### src/rtl/shifter_pkg.sv
// shifter_pkg: shared encodings and helpers for pipelined_shifter.
package shifter_pkg;
    localparam logic DIR_LEFT   = 1'b0;
    localparam logic DIR_RIGHT  = 1'b1;
    localparam logic MODE_LOGIC = 1'b0;
    localparam logic MODE_ARITH = 1'b1;
    localparam int   MAX_XLEN   = 128;

    function automatic int calc_nstages(input int xlen, input int levels);
        return ($clog2(xlen) + levels - 1) / levels;
    endfunction

    function automatic logic [MAX_XLEN-1:0] bit_rev(input logic [MAX_XLEN-1:0] v);
        return {<<{v}};
    endfunction
endpackage

### src/rtl/shift_stage.sv
// shift_stage: NLEVELS right-shift mux levels plus one handshaked pipeline register.
module shift_stage #(
    parameter int XLEN        = 64,
    parameter int TAG_W       = 5,
    parameter int FIRST_LEVEL = 5,
    parameter int NLEVELS     = 2
) (
    input  logic                     clk,
    input  logic                     rst_n,
    input  logic                     flush,
    input  logic                     i_valid,
    output logic                     o_ready,
    input  logic                     i_next_ready,
    output logic                     o_valid,
    input  logic [XLEN-1:0]          i_data,
    input  logic                     i_fill,
    input  logic [$clog2(XLEN)-1:0]  i_shamt,
    input  logic [TAG_W-1:0]         i_tag,
    output logic [XLEN-1:0]          o_data,
    output logic                     o_fill,
    output logic [$clog2(XLEN)-1:0]  o_shamt,
    output logic [TAG_W-1:0]         o_tag
);
    localparam int L = $clog2(XLEN);

    logic [XLEN-1:0]  w_lvl [NLEVELS+1];
    logic             r_valid;
    logic [XLEN-1:0]  r_data;
    logic             r_fill;
    logic [L-1:0]     r_shamt;
    logic [TAG_W-1:0] r_tag;

    assign w_lvl[0] = i_data;
    for (genvar k = 0; k < NLEVELS; k++) begin : g_lvl
        localparam int SH = 2 ** (FIRST_LEVEL - k);
        assign w_lvl[k+1] = i_shamt[FIRST_LEVEL-k] ? {{SH{i_fill}}, w_lvl[k][XLEN-1:SH]} : w_lvl[k];
    end

    assign o_ready = !r_valid | i_next_ready;

    always_ff @(posedge clk or negedge rst_n) begin
        if (!rst_n) begin
            r_valid <= 1'b0;
            r_data  <= '0;
            r_fill  <= 1'b0;
            r_shamt <= '0;
            r_tag   <= '0;
        end else begin
            if (flush)
                r_valid <= 1'b0;
            else if (o_ready)
                r_valid <= i_valid;
            if (o_ready & i_valid & !flush) begin
                r_data  <= w_lvl[NLEVELS];
                r_fill  <= i_fill;
                r_shamt <= i_shamt;
                r_tag   <= i_tag;
            end
        end
    end

    assign o_valid = r_valid;
    assign o_data  = r_data;
    assign o_fill  = r_fill;
    assign o_shamt = r_shamt;
    assign o_tag   = r_tag;
endmodule

### src/rtl/pipelined_shifter.sv
// pipelined_shifter: RV64 SLL/SRL/SRA(+W) barrel shifter split into handshaked stages.
module pipelined_shifter
    import shifter_pkg::*;
#(
    parameter int XLEN             = 64,
    parameter int LEVELS_PER_STAGE = 2,
    parameter int TAG_W            = 5
) (
    input  logic                    clk,
    input  logic                    rst_n,
    input  logic                    flush,
    input  logic                    in_valid,
    output logic                    in_ready,
    input  logic [XLEN-1:0]         in_data,
    input  logic [$clog2(XLEN)-1:0] in_shamt,
    input  logic                    in_right,
    input  logic                    in_arith,
    input  logic                    in_word,
    input  logic [TAG_W-1:0]        in_tag,
    output logic                    out_valid,
    input  logic                    out_ready,
    output logic [XLEN-1:0]         out_data,
    output logic [TAG_W-1:0]        out_tag
);
    localparam int L       = $clog2(XLEN);
    localparam int NSTAGES = calc_nstages(XLEN, LEVELS_PER_STAGE);
    localparam int TW      = TAG_W + 2;

    logic [XLEN-1:0] w_op, w_wext, w_res, w_res_ext;
    logic [XLEN-1:0] w_data  [NSTAGES+1];
    logic            w_fill  [NSTAGES+1];
    logic [L-1:0]    w_sh    [NSTAGES+1];
    logic [TW-1:0]   w_tag   [NSTAGES+1];
    logic            w_valid [NSTAGES+1];
    logic            w_rdy   [NSTAGES+1];
    logic            w_right, w_word, w_unused;

    if (XLEN > 32) begin : g_word
        assign w_wext    = {{(XLEN-32){in_arith & in_right & in_data[31]}}, in_data[31:0]};
        assign w_res_ext = {{(XLEN-32){w_res[31]}}, w_res[31:0]};
    end else begin : g_noword
        assign w_wext    = in_data;
        assign w_res_ext = w_res;
    end

    // Left shifts reuse the right-shift datapath by reversing bits on entry and exit.
    assign w_op       = in_word ? w_wext : in_data;
    assign w_data[0]  = (in_right == DIR_LEFT) ? XLEN'(bit_rev(MAX_XLEN'(w_op)) >> (MAX_XLEN - XLEN)) : w_op;
    assign w_fill[0]  = (in_arith == MODE_ARITH) & (in_right == DIR_RIGHT) & w_op[XLEN-1];
    assign w_sh[0]    = in_shamt & (in_word ? L'(31) : {L{1'b1}});
    assign w_tag[0]   = {in_right, in_word, in_tag};
    assign w_valid[0] = in_valid;
    assign w_rdy[NSTAGES] = out_ready;

    for (genvar s = 0; s < NSTAGES; s++) begin : g_stage
        localparam int FIRST = L - 1 - s * LEVELS_PER_STAGE;
        localparam int NL    = (FIRST + 1 < LEVELS_PER_STAGE) ? FIRST + 1 : LEVELS_PER_STAGE;
        shift_stage #(.XLEN(XLEN), .TAG_W(TW), .FIRST_LEVEL(FIRST), .NLEVELS(NL)) u_stage (
            .clk          (clk),
            .rst_n        (rst_n),
            .flush        (flush),
            .i_valid      (w_valid[s]),
            .o_ready      (w_rdy[s]),
            .i_next_ready (w_rdy[s+1]),
            .o_valid      (w_valid[s+1]),
            .i_data       (w_data[s]),
            .i_fill       (w_fill[s]),
            .i_shamt      (w_sh[s]),
            .i_tag        (w_tag[s]),
            .o_data       (w_data[s+1]),
            .o_fill       (w_fill[s+1]),
            .o_shamt      (w_sh[s+1]),
            .o_tag        (w_tag[s+1])
        );
    end

    assign {w_right, w_word, out_tag} = w_tag[NSTAGES];
    assign w_res     = (w_right == DIR_RIGHT) ? w_data[NSTAGES]
                     : XLEN'(bit_rev(MAX_XLEN'(w_data[NSTAGES])) >> (MAX_XLEN - XLEN));
    assign out_data  = w_word ? w_res_ext : w_res;
    assign out_valid = w_valid[NSTAGES] & !flush;
    assign in_ready  = w_rdy[0] & !flush;
    assign w_unused  = w_fill[NSTAGES] ^ (^w_sh[NSTAGES]);
endmodule

### config.mk
export PLATFORM = asap7
export DESIGN_NAME = pipelined_shifter
export DESIGN_NICKNAME = d
export VERILOG_FILES = /design/src/rtl/shifter_pkg.sv /design/src/rtl/shift_stage.sv /design/src/rtl/pipelined_shifter.sv
export SDC_FILE = /design/constraint.sdc
export NUM_CORES = 1
export LEC_CHECK = 0
export BUFFER_PORTS_ARGS = -buffer_cell BUFx2_ASAP7_75t_R
export CAP_MARGIN = 10
export CORE_MARGIN = 1.2
export CORE_UTILIZATION = 25
export CORNER = BC
export CTS_BUF_LIST = BUFx16f_ASAP7_75t_R
export CTS_CLUSTER_SIZE = 10
export DETAILED_ROUTE_END_ITERATION = 12
export PLACE_DENSITY_LB_ADDON = 0.08
export SYNTH_ARGS = -nofsm -noshare
export SYNTH_HDL_FRONTEND = slang
export SYNTH_SLANG_ARGS = --single-unit
export TNS_END_PERCENT = 5
### constraint.sdc
# times in ps, capacitances in fF
create_clock -name clk -period 210 [get_ports clk]
set_clock_uncertainty 10 [all_clocks]
set_input_delay 0 -clock clk [delete_from_list [all_inputs] [get_ports clk]]
set_output_delay 0 -clock clk [all_outputs]
set_load 2 [all_outputs]
---- After elaboration in Yosys (flattened, before gate mapping) ----
Cells that the tools add are included.
cells by class
  mux-type cells .......................... 17
  bitwise logic cells ..................... 15
  reductions and logical operators ........ 7
operators with widths
  kind                count
  2-to-1 mux 64 bit   10
  bitwise AND 1 bit   11
  bitwise AND 6 bit   1
  2-to-1 mux 1 bit    6
  2-to-1 mux 6 bit    1
  nonzero test 2 bit  3
  logical NOT 1 bit   4
  OR 1 bit            3
word-level totals
  bits in registers ....................... 224
  bits of input ports ..................... 83
  output and inout port bits .............. 71
  logic and storage cells ................. 52

---- Logic depth before layout (Yosys ltp) ----
Gate-level depths: netlist of the first run.
  depth after elaboration ................. 6
  mapped depth ............................ 8
  mapped depth without buffers ............ 5

---- Modules after synthesis ----
From an unflattened synthesis of the first run, not the netlist that was laid out.
second synthesis, totals
  cell total of the unflattened synthesis .. 2108
  area, all modules ....................... 344.482 um^2
modules (own cells, without submodules)
  module                             times used  cells each  area each (um^2)
  shift_stage at g_stage[2].u_stage  1           583         106.288
  shift_stage at g_stage[1].u_stage  1           573         103.853
  shift_stage at g_stage[0].u_stage  1           534         94.187
  pipelined_shifter                  1           418         40.153

---- Worst setup path after synthesis of the first run ----
No wires, ideal clock.
  path type ............................... register to register
  from .................................... reg g_stage[2].u_stage.r_valid
  to ...................................... reg g_stage[0].u_stage.r_data[63]
  library setup time ...................... 15.4 ps
  arrival time ............................ 177.2 ps
  required time ........................... 184.6 ps
  path slack .............................. 7.4 ps
  stages on the path, launching flop included .. 7
  cell sequence ........................... DFFASRHQNx1 > OR4x1 > AND3x2 > BUFx3 > BUFx6f > BUFx6f > OAI22x1
between the ends
  word-level cells in the longest chain between the ends .. 6
RTL lines
  what                             line               RTL
  from (decl)                      shift_stage.sv:27  logic r_valid;
  from (signal assigned)           shift_stage.sv:52  r_valid <= i_valid;
  logical NOT 1 bit                shift_stage.sv:39  assign o_ready = !r_valid | i_next_ready;
  OR 1 bit (3 in series)           shift_stage.sv:39
  bitwise AND 1 bit (2 in series)  shift_stage.sv:53  if (o_ready & i_valid & !flush) begin
  to (signal assigned)             shift_stage.sv:54  r_data <= w_lvl[NLEVELS];
  to (decl)                        shift_stage.sv:28  logic [XLEN-1:0] r_data;
No other way between the ends.
A chain may end at the register's enable or synchronous reset.

---- Final worst setup path of the first run ----
  from .................................... reg g_stage[2].u_stage.r_tag[6]
  to ...................................... out out_data[51]
between the ends
  word-level cells in the longest chain between the ends .. 2
RTL lines
  what                    line                     RTL
  from (decl)             shift_stage.sv:31        logic [TAG_W-1:0] r_tag;
  from (signal assigned)  shift_stage.sv:57        r_tag <= i_tag;
  2-to-1 mux 64 bit       pipelined_shifter.sv:78  assign w_res = (w_right == DIR_RIGHT) ? w_data[NSTAGES]
  2-to-1 mux 64 bit       pipelined_shifter.sv:80  assign out_data = w_word ? w_res_ext : w_res;
  to (decl)               pipelined_shifter.sv:22  output logic [XLEN-1:0] out_data,
No other way between the ends.

==> impl_metrics.py, run 1 <==
metrics = {
    "worst_setup_path": {
        "worstSetupEndpointType": "primary output",
        "startpoint_type": "flip-flop",
        "critPathRequiredTime_ps": 200,
        "worstSetupPathType": "reg -> out",
        "cp_max_fo": 51,
        "critPathArrivalTime_ps": 221,
    },
    "logic_synthesis": {
        "avgSynthCellArea_um2": 0.125,
        "yosysTopAreaCell": "DFFASRHQNx1",
        "yosys.cell_types.count": 37,
        "synthTopCellsByArea": "DFFASRHQNx1, OA211x2, OA21x2",
        "synth.top_cell.area_share_pct": 36.1,
        "netlist_area_um2": 236,
        "syn-instance-count": 1880,
        "yosys_warnings": 1,
        "ys_ff_latch": 224,
        "synth-seq-area-share_pct": 36.1,
    },
    "timing": {
        "worstMarginPinSlew_ps": 144,
        "drv_slew": 0,
        "timing.final.ws_setup_ps": -21.3,
        "rsz0062_at_grt": "yes",
        "relSlewSlack_pct": 55.0,
        "fin_crit_sh_pct": 110,
        "worst_hold_slack_ps": 4.15,
        "fin_crit_ps": 231,
        "setup_viol_count_final": 57,
        "hold_viol": 0,
        "clock.fmax_mhz": 4320,
    },
    "grt": {
        "gr-total-overflow": 0,
        "track_usage_pct": 7.56,
        "grt_pass1_wl_um": 10600,
        "grt_max_degree": 52,
        "grt_pass1_vias": 17700,
    },
    "drt": {
        "via_count": 20000,
        "ant_nets": 0,
        "wl_per_cell_um": 2.53,
        "finalWirelength_um": 7180,
        "first_pass_iters": 4,
        "vias_per_cell": 7.03,
        "dr.first_iter.drc_count": 512,
        "drc_errors": 0,
    },
    "layout": {
        "final_cell_mix": "BUFx2, OA211x2, INVx1",
        "synthToLayoutAreaGrowth_pct": 27.9,
        "drive_above_1_share_pct": 45.3,
        "diodes": 0,
        "final_common_cell": "BUFx2",
        "fillerInstances": 4740,
        "final_nets": 2640,
        "fin_util_pct": 32.3,
        "fin_area_um2": 301,
        "instances_no_fill": 2840,
    },
    "clocking": {
        "cts-root-buf": "BUFx16f",
        "insertion_delay_ps": 61,
        "cts.reportedPaths.clkPinSlew_ps": 8,
        "h-tree-depth": 1,
        "numCtsBuffers": 26,
        "cts_tree": "done",
        "clockBufferDepth": 3,
        "numClockSinks": 224,
    },
    "power": {
        "power_density_mw_per_mm2": 26500,
        "leakagePower_nw": 164,
        "peakVddDrop_uv": 8240,
    },
    "place": {
        "dp_hpwl_um": 5500,
        "numPortBuffers": 153,
        "placed_area_um2": 264,
        "dp.cells": 2473,
        "place_congestion": 0.563,
    },
    "die": {
        "core_area_um2": 934,
        "die_w_um": 33.1,
        "die_h_um": 33.1,
        "rows": 113,
        "pin_count": 154,
        "dieArea_mm2": 0.00110,
        "start_util_pct": 25.2,
    },
    "worst_hold_path": {
        "hp-class": "in -> async",
    },
    "run_status": {
        "status": "finished, violations left",
        "failed_checks": "setup timing",
    },
    "job": {
        "maxCapViolCount": 0,
    },
}
[critical path: stages (launching register included)]
cell	delay (ps)
DFFASRHQNx1	41
BUFx6f	18
BUFx24	24
NOR2x1	15
AO21x1	18
AO21x1	15
BUFx3	14
[what timing repair did]
item	4_1_cts	5_1_grt
hold buffers	331	0
hold endpoints to repair	326	0
endpoints found under the setup margin	79	110
pin swaps	0	5
setup buffers	2	1
gates resized for setup	66	27
gates cloned	3	2
[worst paths after layout]
check                                                         from                                   endpoint  cells past startpoint  slack (ps)
setup / recovery           g_stage[2].u_stage.o_tag[6]$_DFFE_PN0P_                               out_data[51]                      6         -21
hold / removal                                               rst_n  g_stage[0].u_stage.o_data[32]$_DFFE_PN0P_                      6           4
max in group asynchronous                                    rst_n    g_stage[0].u_stage.o_tag[1]$_DFFE_PN0P_                      7          76
hold reg to reg            g_stage[1].u_stage.o_tag[3]$_DFFE_PN0P_    g_stage[1].u_stage.o_tag[3]$_DFFE_PN0P_                      1          31
min in group clk                                       in_data[16]  g_stage[0].u_stage.o_data[16]$_DFFE_PN0P_                      6           8
setup reg to reg            g_stage[1].u_stage.o_valid$_DFFE_PN0P_  g_stage[0].u_stage.o_data[37]$_DFFE_PN0P_                      8         0.4
[area by class of cell]
cell class	count	area (um^2)	area share (%)
multi-input combinational	1237	127	42.1
sequential	224	84.9	28.2
timing repair buffer	605	52.3	17.4
inverter	239	10.5	3.48
tie	224	9.80	3.25
clock buffer	27	8.66	2.87
tap	283	8.25	2.74
clock inverter	1	0.102	0.0339
[registers in the layout, indices dropped and copies added (netlist names)]
name / count
g_stage.u_stage.o_shamt: 6
g_stage.u_stage.o_valid: 3
g_stage.u_stage.o_data: 192
g_stage.u_stage.o_fill: 2
g_stage.u_stage.o_tag: 21
[metal layers]
| metal | vias to the layer above | global-route usage [%] | wire length [um] |
|---|---|---|---|
| M5 | 0 | 0.988 | 107 |
| M6 | 0 | 0 | 0 |
| M1 | 7677 | - | - |
| M2 | 11400 | 19.9 | 3390 |
| M3 | 770 | 14.7 | 3340 |
| M4 | 82 | 1.08 | 342 |
| M7 | - | 0 | 0 |
[synthesized netlist by cell type (all sizes together)]
library cell / count
NAND2: 192
OA211: 273
OAI21: 19
AO21: 123
AO33: 3
AND2: 37
OA222: 5
AOI211: 4
TIEHI: 1
OA221: 3
AO221: 3
INV: 239
OA21: 176
OR4: 2
OAI22: 19
AOI221: 13
AND3: 26
BUF: 179
NAND3: 1
XOR2: 1
AO32: 24
DFFASRHQN: 224
AND5: 1
AOI21: 39
OR2: 12
NOR2: 80
AO31: 3
OR3: 177
AND4: 1
[cell families (layout without fill, tap and decap cells)]
kind of cell	count (synthesis)	after routing	share of synthesized area, %
other cells	1	224	0.0186
flops	224	224	36.1
compound gates	707	707	33.7
simple gates	529	529	19.9
buf+inv	418	872	10.3
xor+xnor	1	1	0.0681
[metrics by stage]
| step | total power, W | TNS, ps | worst slack (ps) |
|---|---|---|---|
| 2_1_floorplan | 0.00505 | 0 | 7.36 |
| 3_3_place_gp | 0.00581 | 0 | 4.19 |
| 3_5_place_dp | 0.00581 | 0 | 2.95 |
| 4_1_cts | 0.00799 | -1158 | -26.9 |
| 5_1_grt | 0.00830 | -1289 | -28.5 |
| 6_report | 0.00798 | -698 | -21.3 |
[report_power, final]
part | internal (W) | switching, W
logic | 0.00202 | 0.00169
registers | 0.00203 | 0.000383
clock network | 0.00117 | 0.000681
total | 0.00522 | 0.00276
(Power assumes the default switching activity.)
==> run 2, diff against run 1 <==
SYNTH_HIERARCHICAL = 1   (was not set)
SYNTH_MINIMUM_KEEP_SIZE = 0   (was not set)
==> run 2 against run 1 <==
The run still ends with setup timing unresolved. Highest routed layer unchanged. Clock power is essentially flat. Utilization shrank 2.0 points. Largest cell class unchanged. Non-clock buffer count grew 44. Power grew 18%. Worst hold slack gained 4.1 ps. Sequential share of layout area shrank 7.1 points. First-iteration DRC count shrank 45%.
==> impl_metrics.py, run 2 <==
metrics = {
    "timing": {
        "fin_crit_ps": 247,
        "hold_viol": 0,
        "clock.fmax_mhz": 4060,
        "relSlewSlack_pct": 48.3,
        "worstMarginPinSlew_ps": 165,
        "setup_viol_count_final": 128,
        "timing.final.ws_setup_ps": -36.6,
        "drv_slew": 0,
        "rsz0062_at_grt": "yes",
        "fin_crit_sh_pct": 117,
    },
    "place": {
        "numPortBuffers": 153,
        "dp.cells": 2678,
        "placed_area_um2": 366,
        "dp_hpwl_um": 7120,
        "place_congestion": 0.548,
        "dpl_worst_slack_ps": -13.5,
    },
    "run_status": {
        "failed_checks": "setup timing",
        "status": "finished, violations left",
    },
    "die": {
        "core_area_mm2": 0.00133,
        "die_w_um": 39.1,
        "pin_count": 154,
        "die_h_um": 39.1,
        "rows": 135,
        "dieArea_mm2": 0.00153,
        "start_util_pct": 25.2,
    },
    "layout": {
        "drive_above_1_share_pct": 67.3,
        "largest_register_ffs": 192,
        "final_nets": 2789,
        "final_common_cell": "BUFx2",
        "instances_no_fill": 3044,
        "final_cell_mix": "BUFx2, AO211x2, INVx1",
        "synthToLayoutAreaGrowth_pct": 19.9,
        "diodes": 0,
        "fin_area_um2": 403,
    },
    "grt": {
        "grt_pass1_vias": 20700,
        "track_usage_pct": 7.14,
        "gr-total-overflow": 0,
        "grt_pass1_wl_um": 13500,
        "grt_max_degree": 49,
    },
    "job": {
        "maxCapViolCount": 0,
    },
    "power": {
        "power_density_mw_per_mm2": 23400,
        "leakagePower_nw": 193,
        "p_total_w": 0.00943,
        "peakVddDrop_uv": 9370,
    },
    "worst_setup_path": {
        "cp_max_fo": 36,
        "worstSetupPathType": "reg -> out",
        "startpoint_type": "flip-flop",
        "worstSetupEndpointType": "primary output",
        "critPathRequiredTime_ps": 200,
        "critPathArrivalTime_ps": 237,
    },
    "clocking": {
        "cts.reportedPaths.clkPinSlew_ps": 8,
        "clockBufferDepth": 3,
        "numCtsBuffers": 26,
        "h-tree-depth": 1,
        "cts_tree": "done",
        "numClockSinks": 224,
        "insertion_delay_ps": 62,
        "cts-root-buf": "BUFx16f",
    },
    "drt": {
        "via_count": 22200,
        "wl_per_cell_um": 3.08,
        "dr.first_iter.drc_count": 283,
        "ant_nets": 0,
        "vias_per_cell": 7.29,
        "drc_errors": 0,
        "first_pass_iters": 5,
        "finalWirelength_um": 9370,
    },
    "logic_synthesis": {
        "syn-instance-count": 2056,
        "avgSynthCellArea_um2": 0.164,
        "netlist_area_um2": 336,
        "yosys_warnings": 35,
    },
    "worst_hold_path": {
        "hp-class": "in -> reg",
    },
}
-- run 2: per-layer routing --
layer	global-route usage, %	routed length (um)	vias up
M6	0	0	0
M5	0.851	116	0
M1	-	-	8570
M7	0	0	-
M3	15.1	4680	626
M4	0.892	349	73
M2	17.6	4220	12900
-- run 2: critical path, stage by stage, from the launching register on --
cell	delay, ps
DFFASRHQNx1	43
INVx2	12
INVx1	12
BUFx6f	20
OA211x2	40
AO21x2	18
BUFx2	15
-- run 2: area by class of cell --
cell class	count	area (um^2)
clock inverters	1	0.102
flip-flops and latches	224	84.9
repair buffers	649	58.1
tie cells	224	9.80
fillers	5908	931
multi-input cells	1333	220
clock buffers	27	8.66
inverters	245	11.2
well taps	338	9.86
repair inverters	3	0.612
-- run 2: per-stage QoR --
step                TNS, ps  utilization, %  hold slack, ps
floorplan              -726               -           -26.9
global placement       -454            27.5            13.2
detailed placement     -568            27.5            14.5
CTS                   -2667            30.1           0.427
global route          -2587            30.2            6.35
finish                -1386            30.2            8.30
-- run 2: repair_timing --
item,4_1_cts,5_1_grt
endpoints found under the setup margin,184,182
gates cloned,7,3
pin swaps,0,2
hold endpoints to repair,311,0
gates resized for setup,48,40
setup buffers,3,2
hold buffers,323,0
-- run 2: report_power, final --
group / leakage, nW / internal, W / switching [W]
Sequential: 25.6 / 0.00195 / 0.000129
Combinational: 159 / 0.00290 / 0.00259
Clock: 8.89 / 0.00117 / 0.000699
-- run 2: final timing paths --
check	startpoint	to	slack (ps)	depth (start not counted)
max	g_stage[2].u_stage/o_tag[6]$_DFFE_PN0P_	out_data[36]	-37	6
min	in_data[22]	g_stage[0].u_stage/o_data[9]$_DFFE_PN0P_	8	6
max reg2reg	g_stage[2].u_stage/o_valid$_DFFE_PN0P_	g_stage[0].u_stage/o_data[33]$_DFFE_PN0P_	-6	9
min reg2reg	g_stage[2].u_stage/o_tag[0]$_DFFE_PN0P_	g_stage[2].u_stage/o_tag[0]$_DFFE_PN0P_	40	2
max in group asynchronous	rst_n	g_stage[1].u_stage/o_data[56]$_DFFE_PN0P_	66	8
min in group asynchronous	rst_n	g_stage[0].u_stage/o_data[0]$_DFFE_PN0P_	19	7
==> run 3, diff against run 2 <==
CORE_UTILIZATION = 50   (was 25)
==> run 3 against run 2 <==
Via count is 0.45% lower. Clock-buffer cell count is the same. Fmax up 3.4%. The run still ends with setup timing unresolved. Clock power is essentially flat. Design area down 2.6%. Global-route usage rose by 3.9 points. Register-to-register slack better by 3 ps. Critical endpoint is now out_data[23].
==> impl_metrics.py, run 3 (synthesis gave the netlist of run 2 again) <==
metrics = {
    "run_status": {
        "status": "finished, violations left",
        "failed_checks": "setup timing",
    },
    "layout": {
        "synthToLayoutAreaGrowth_pct": 16.7,
        "final_common_cell": "BUFx2",
        "diodes": 0,
        "final_nets": 2719,
        "largest_register_ffs": 192,
        "final_cell_mix": "BUFx2, AO211x2, INVx1",
        "instances_no_fill": 2874,
        "fin_area_um2": 393,
        "drive_above_1_share_pct": 66.4,
    },
    "clocking": {
        "clockBufferDepth": 3,
        "h-tree-depth": 1,
        "cts.reportedPaths.clkPinSlew_ps": 8,
        "cts-root-buf": "BUFx16f",
        "numClockSinks": 224,
        "insertion_delay_ps": 62,
        "numCtsBuffers": 26,
        "cts_tree": "done",
    },
    "place": {
        "place_congestion": 0.558,
        "dp.cells": 2552,
        "dp_hpwl_um": 5660,
        "placed_area_um2": 359,
        "dpl_worst_slack_ps": -7.39,
        "numPortBuffers": 153,
    },
    "grt": {
        "track_usage_pct": 11.1,
        "gr-total-overflow": 0,
        "grt_pass1_vias": 20300,
        "grt_max_degree": 66,
        "grt_pass1_wl_um": 11500,
    },
    "power": {
        "p_total_w": 0.00923,
        "power_density_mw_per_mm2": 23500,
        "leakagePower_nw": 186,
        "peakVddDrop_uv": 11700,
    },
    "timing": {
        "fin_crit_ps": 238,
        "setup_viol_count_final": 98,
        "worstMarginPinSlew_ps": 170,
        "drv_slew": 0,
        "rsz0062_at_grt": "yes",
        "fin_crit_sh_pct": 114,
        "clock.fmax_mhz": 4190,
        "timing.final.ws_setup_ps": -28.4,
        "hold_viol": 0,
        "relSlewSlack_pct": 47.0,
        "tns_ps": -1264,
    },
    "die": {
        "die_h_um": 28.3,
        "start_util_pct": 50.7,
        "dieArea_um2": 803,
        "rows": 95,
        "pin_count": 154,
        "die_w_um": 28.3,
        "core_area_um2": 663,
    },
    "job": {
        "maxCapViolCount": 0,
    },
    "worst_setup_path": {
        "critPathRequiredTime_ps": 200,
        "startpoint_type": "flip-flop",
        "worstSetupEndpointType": "primary output",
        "worstSetupPathType": "reg -> out",
        "critPathBufInv": 3,
        "critical-path-top-delay-family": "buffers and inverters",
        "cp_max_fo": 65,
        "max_stage_delay_ps": 41,
        "critPathArrivalTime_ps": 228,
        "crit_path_top_delay_cell": "DFFASRHQNx1",
        "crit_path_cell_trace": "INVx2 -> BUFx12f -> AND2x2 -> AO21x1 -> BUFx2",
    },
    "drt": {
        "wl_m4_um": 509,
        "ant_nets": 0,
        "drc_errors": 0,
        "wl_m3_um": 3930,
        "finalWirelength_um": 7620,
        "vias_per_cell": 7.69,
        "drt-m2-wl_um": 3020,
        "first_pass_iters": 4,
        "via_count": 22100,
        "dr.first_iter.drc_count": 453,
        "wl_per_cell_um": 2.65,
    },
    "worst_hold_path": {
        "hp-class": "in -> reg",
    },
}
## run 3: layout make-up
type	count	area [um^2]
Fill cell	3304	271
Multi-Input combinational cell	1333	220
Sequential cell	224	84.9
Timing Repair Buffer	582	51.0
Inverter	245	11.1
Tie cell	224	9.80
Clock buffer	27	8.66
Tap cell	238	6.94
Clock inverter	1	0.102
## run 3: what timing repair did
item,CTS,global route
cloned,3,4
setup buffers,1,0
hold buffers,286,0
pin swaps,11,18
resized for setup,60,32
endpoints found under the setup margin,178,199
endpoints found under the hold margin,205,0
## run 3: tightest hold or removal path, delay by kind of cell
| kind | cells | cell delay, ps |
|---|---|---|
| buf+inv | 5 | 62 |
| compound gates | 1 | 15 |
| simple gates | 1 | 8 |
## run 3: routing by layer
| layer | GRT usage (%) | share of wire (%) |
|---|---|---|
| M3 | 23.9 | 52 |
| M6 | 0 | 0 |
| M4 | 1.61 | 6.7 |
| M5 | 1.81 | 2.1 |
| M7 | 0 | 0 |
| M2 | 26.2 | 40 |
## run 3: per-stage QoR
step | hold slack, ps | util (%)
5_1_grt | 3.54 | 59.2
4_1_cts | 0.121 | 59.0
2_1_floorplan | -26.9 | -
3_3_place_gp | 11.2 | 54.2
6_report | 5.04 | 59.2
3_5_place_dp | 11.6 | 54.2
## run 3: final timing paths
path                                                                  end  slack, ps  cells past startpoint                                 startpoint
min in group asynchronous        g_stage[2].u_stage/o_data[4]$_DFFE_PN0P_          7                      6                                      rst_n
worst min register to register    g_stage[2].u_stage/o_tag[2]$_DFFE_PN0P_         40                      2    g_stage[2].u_stage/o_tag[2]$_DFFE_PN0P_
worst max register to register  g_stage[2].u_stage/o_data[47]$_DFFE_PN0P_         -3                      5  g_stage[1].u_stage/o_shamt[1]$_DFFE_PN0P_
worst min-delay path               g_stage[2].u_stage/o_valid$_DFFE_PN0P_          5                      7                                  out_ready
max in group asynchronous       g_stage[2].u_stage/o_data[17]$_DFFE_PN0P_         86                      7                                      rst_n
worst max-delay path                                         out_data[23]        -28                      5    g_stage[2].u_stage/o_tag[6]$_DFFE_PN0P_
## run 3: where the power goes
part	leakage, nW	switching [W]	total [W]	internal [W]
clock	8.89	0.000671	0.00184	0.00117
sequential	25.6	0.000130	0.00208	0.00195
combinational	152	0.00249	0.00532	0.00283
total	186	0.00329	0.00923	0.00594
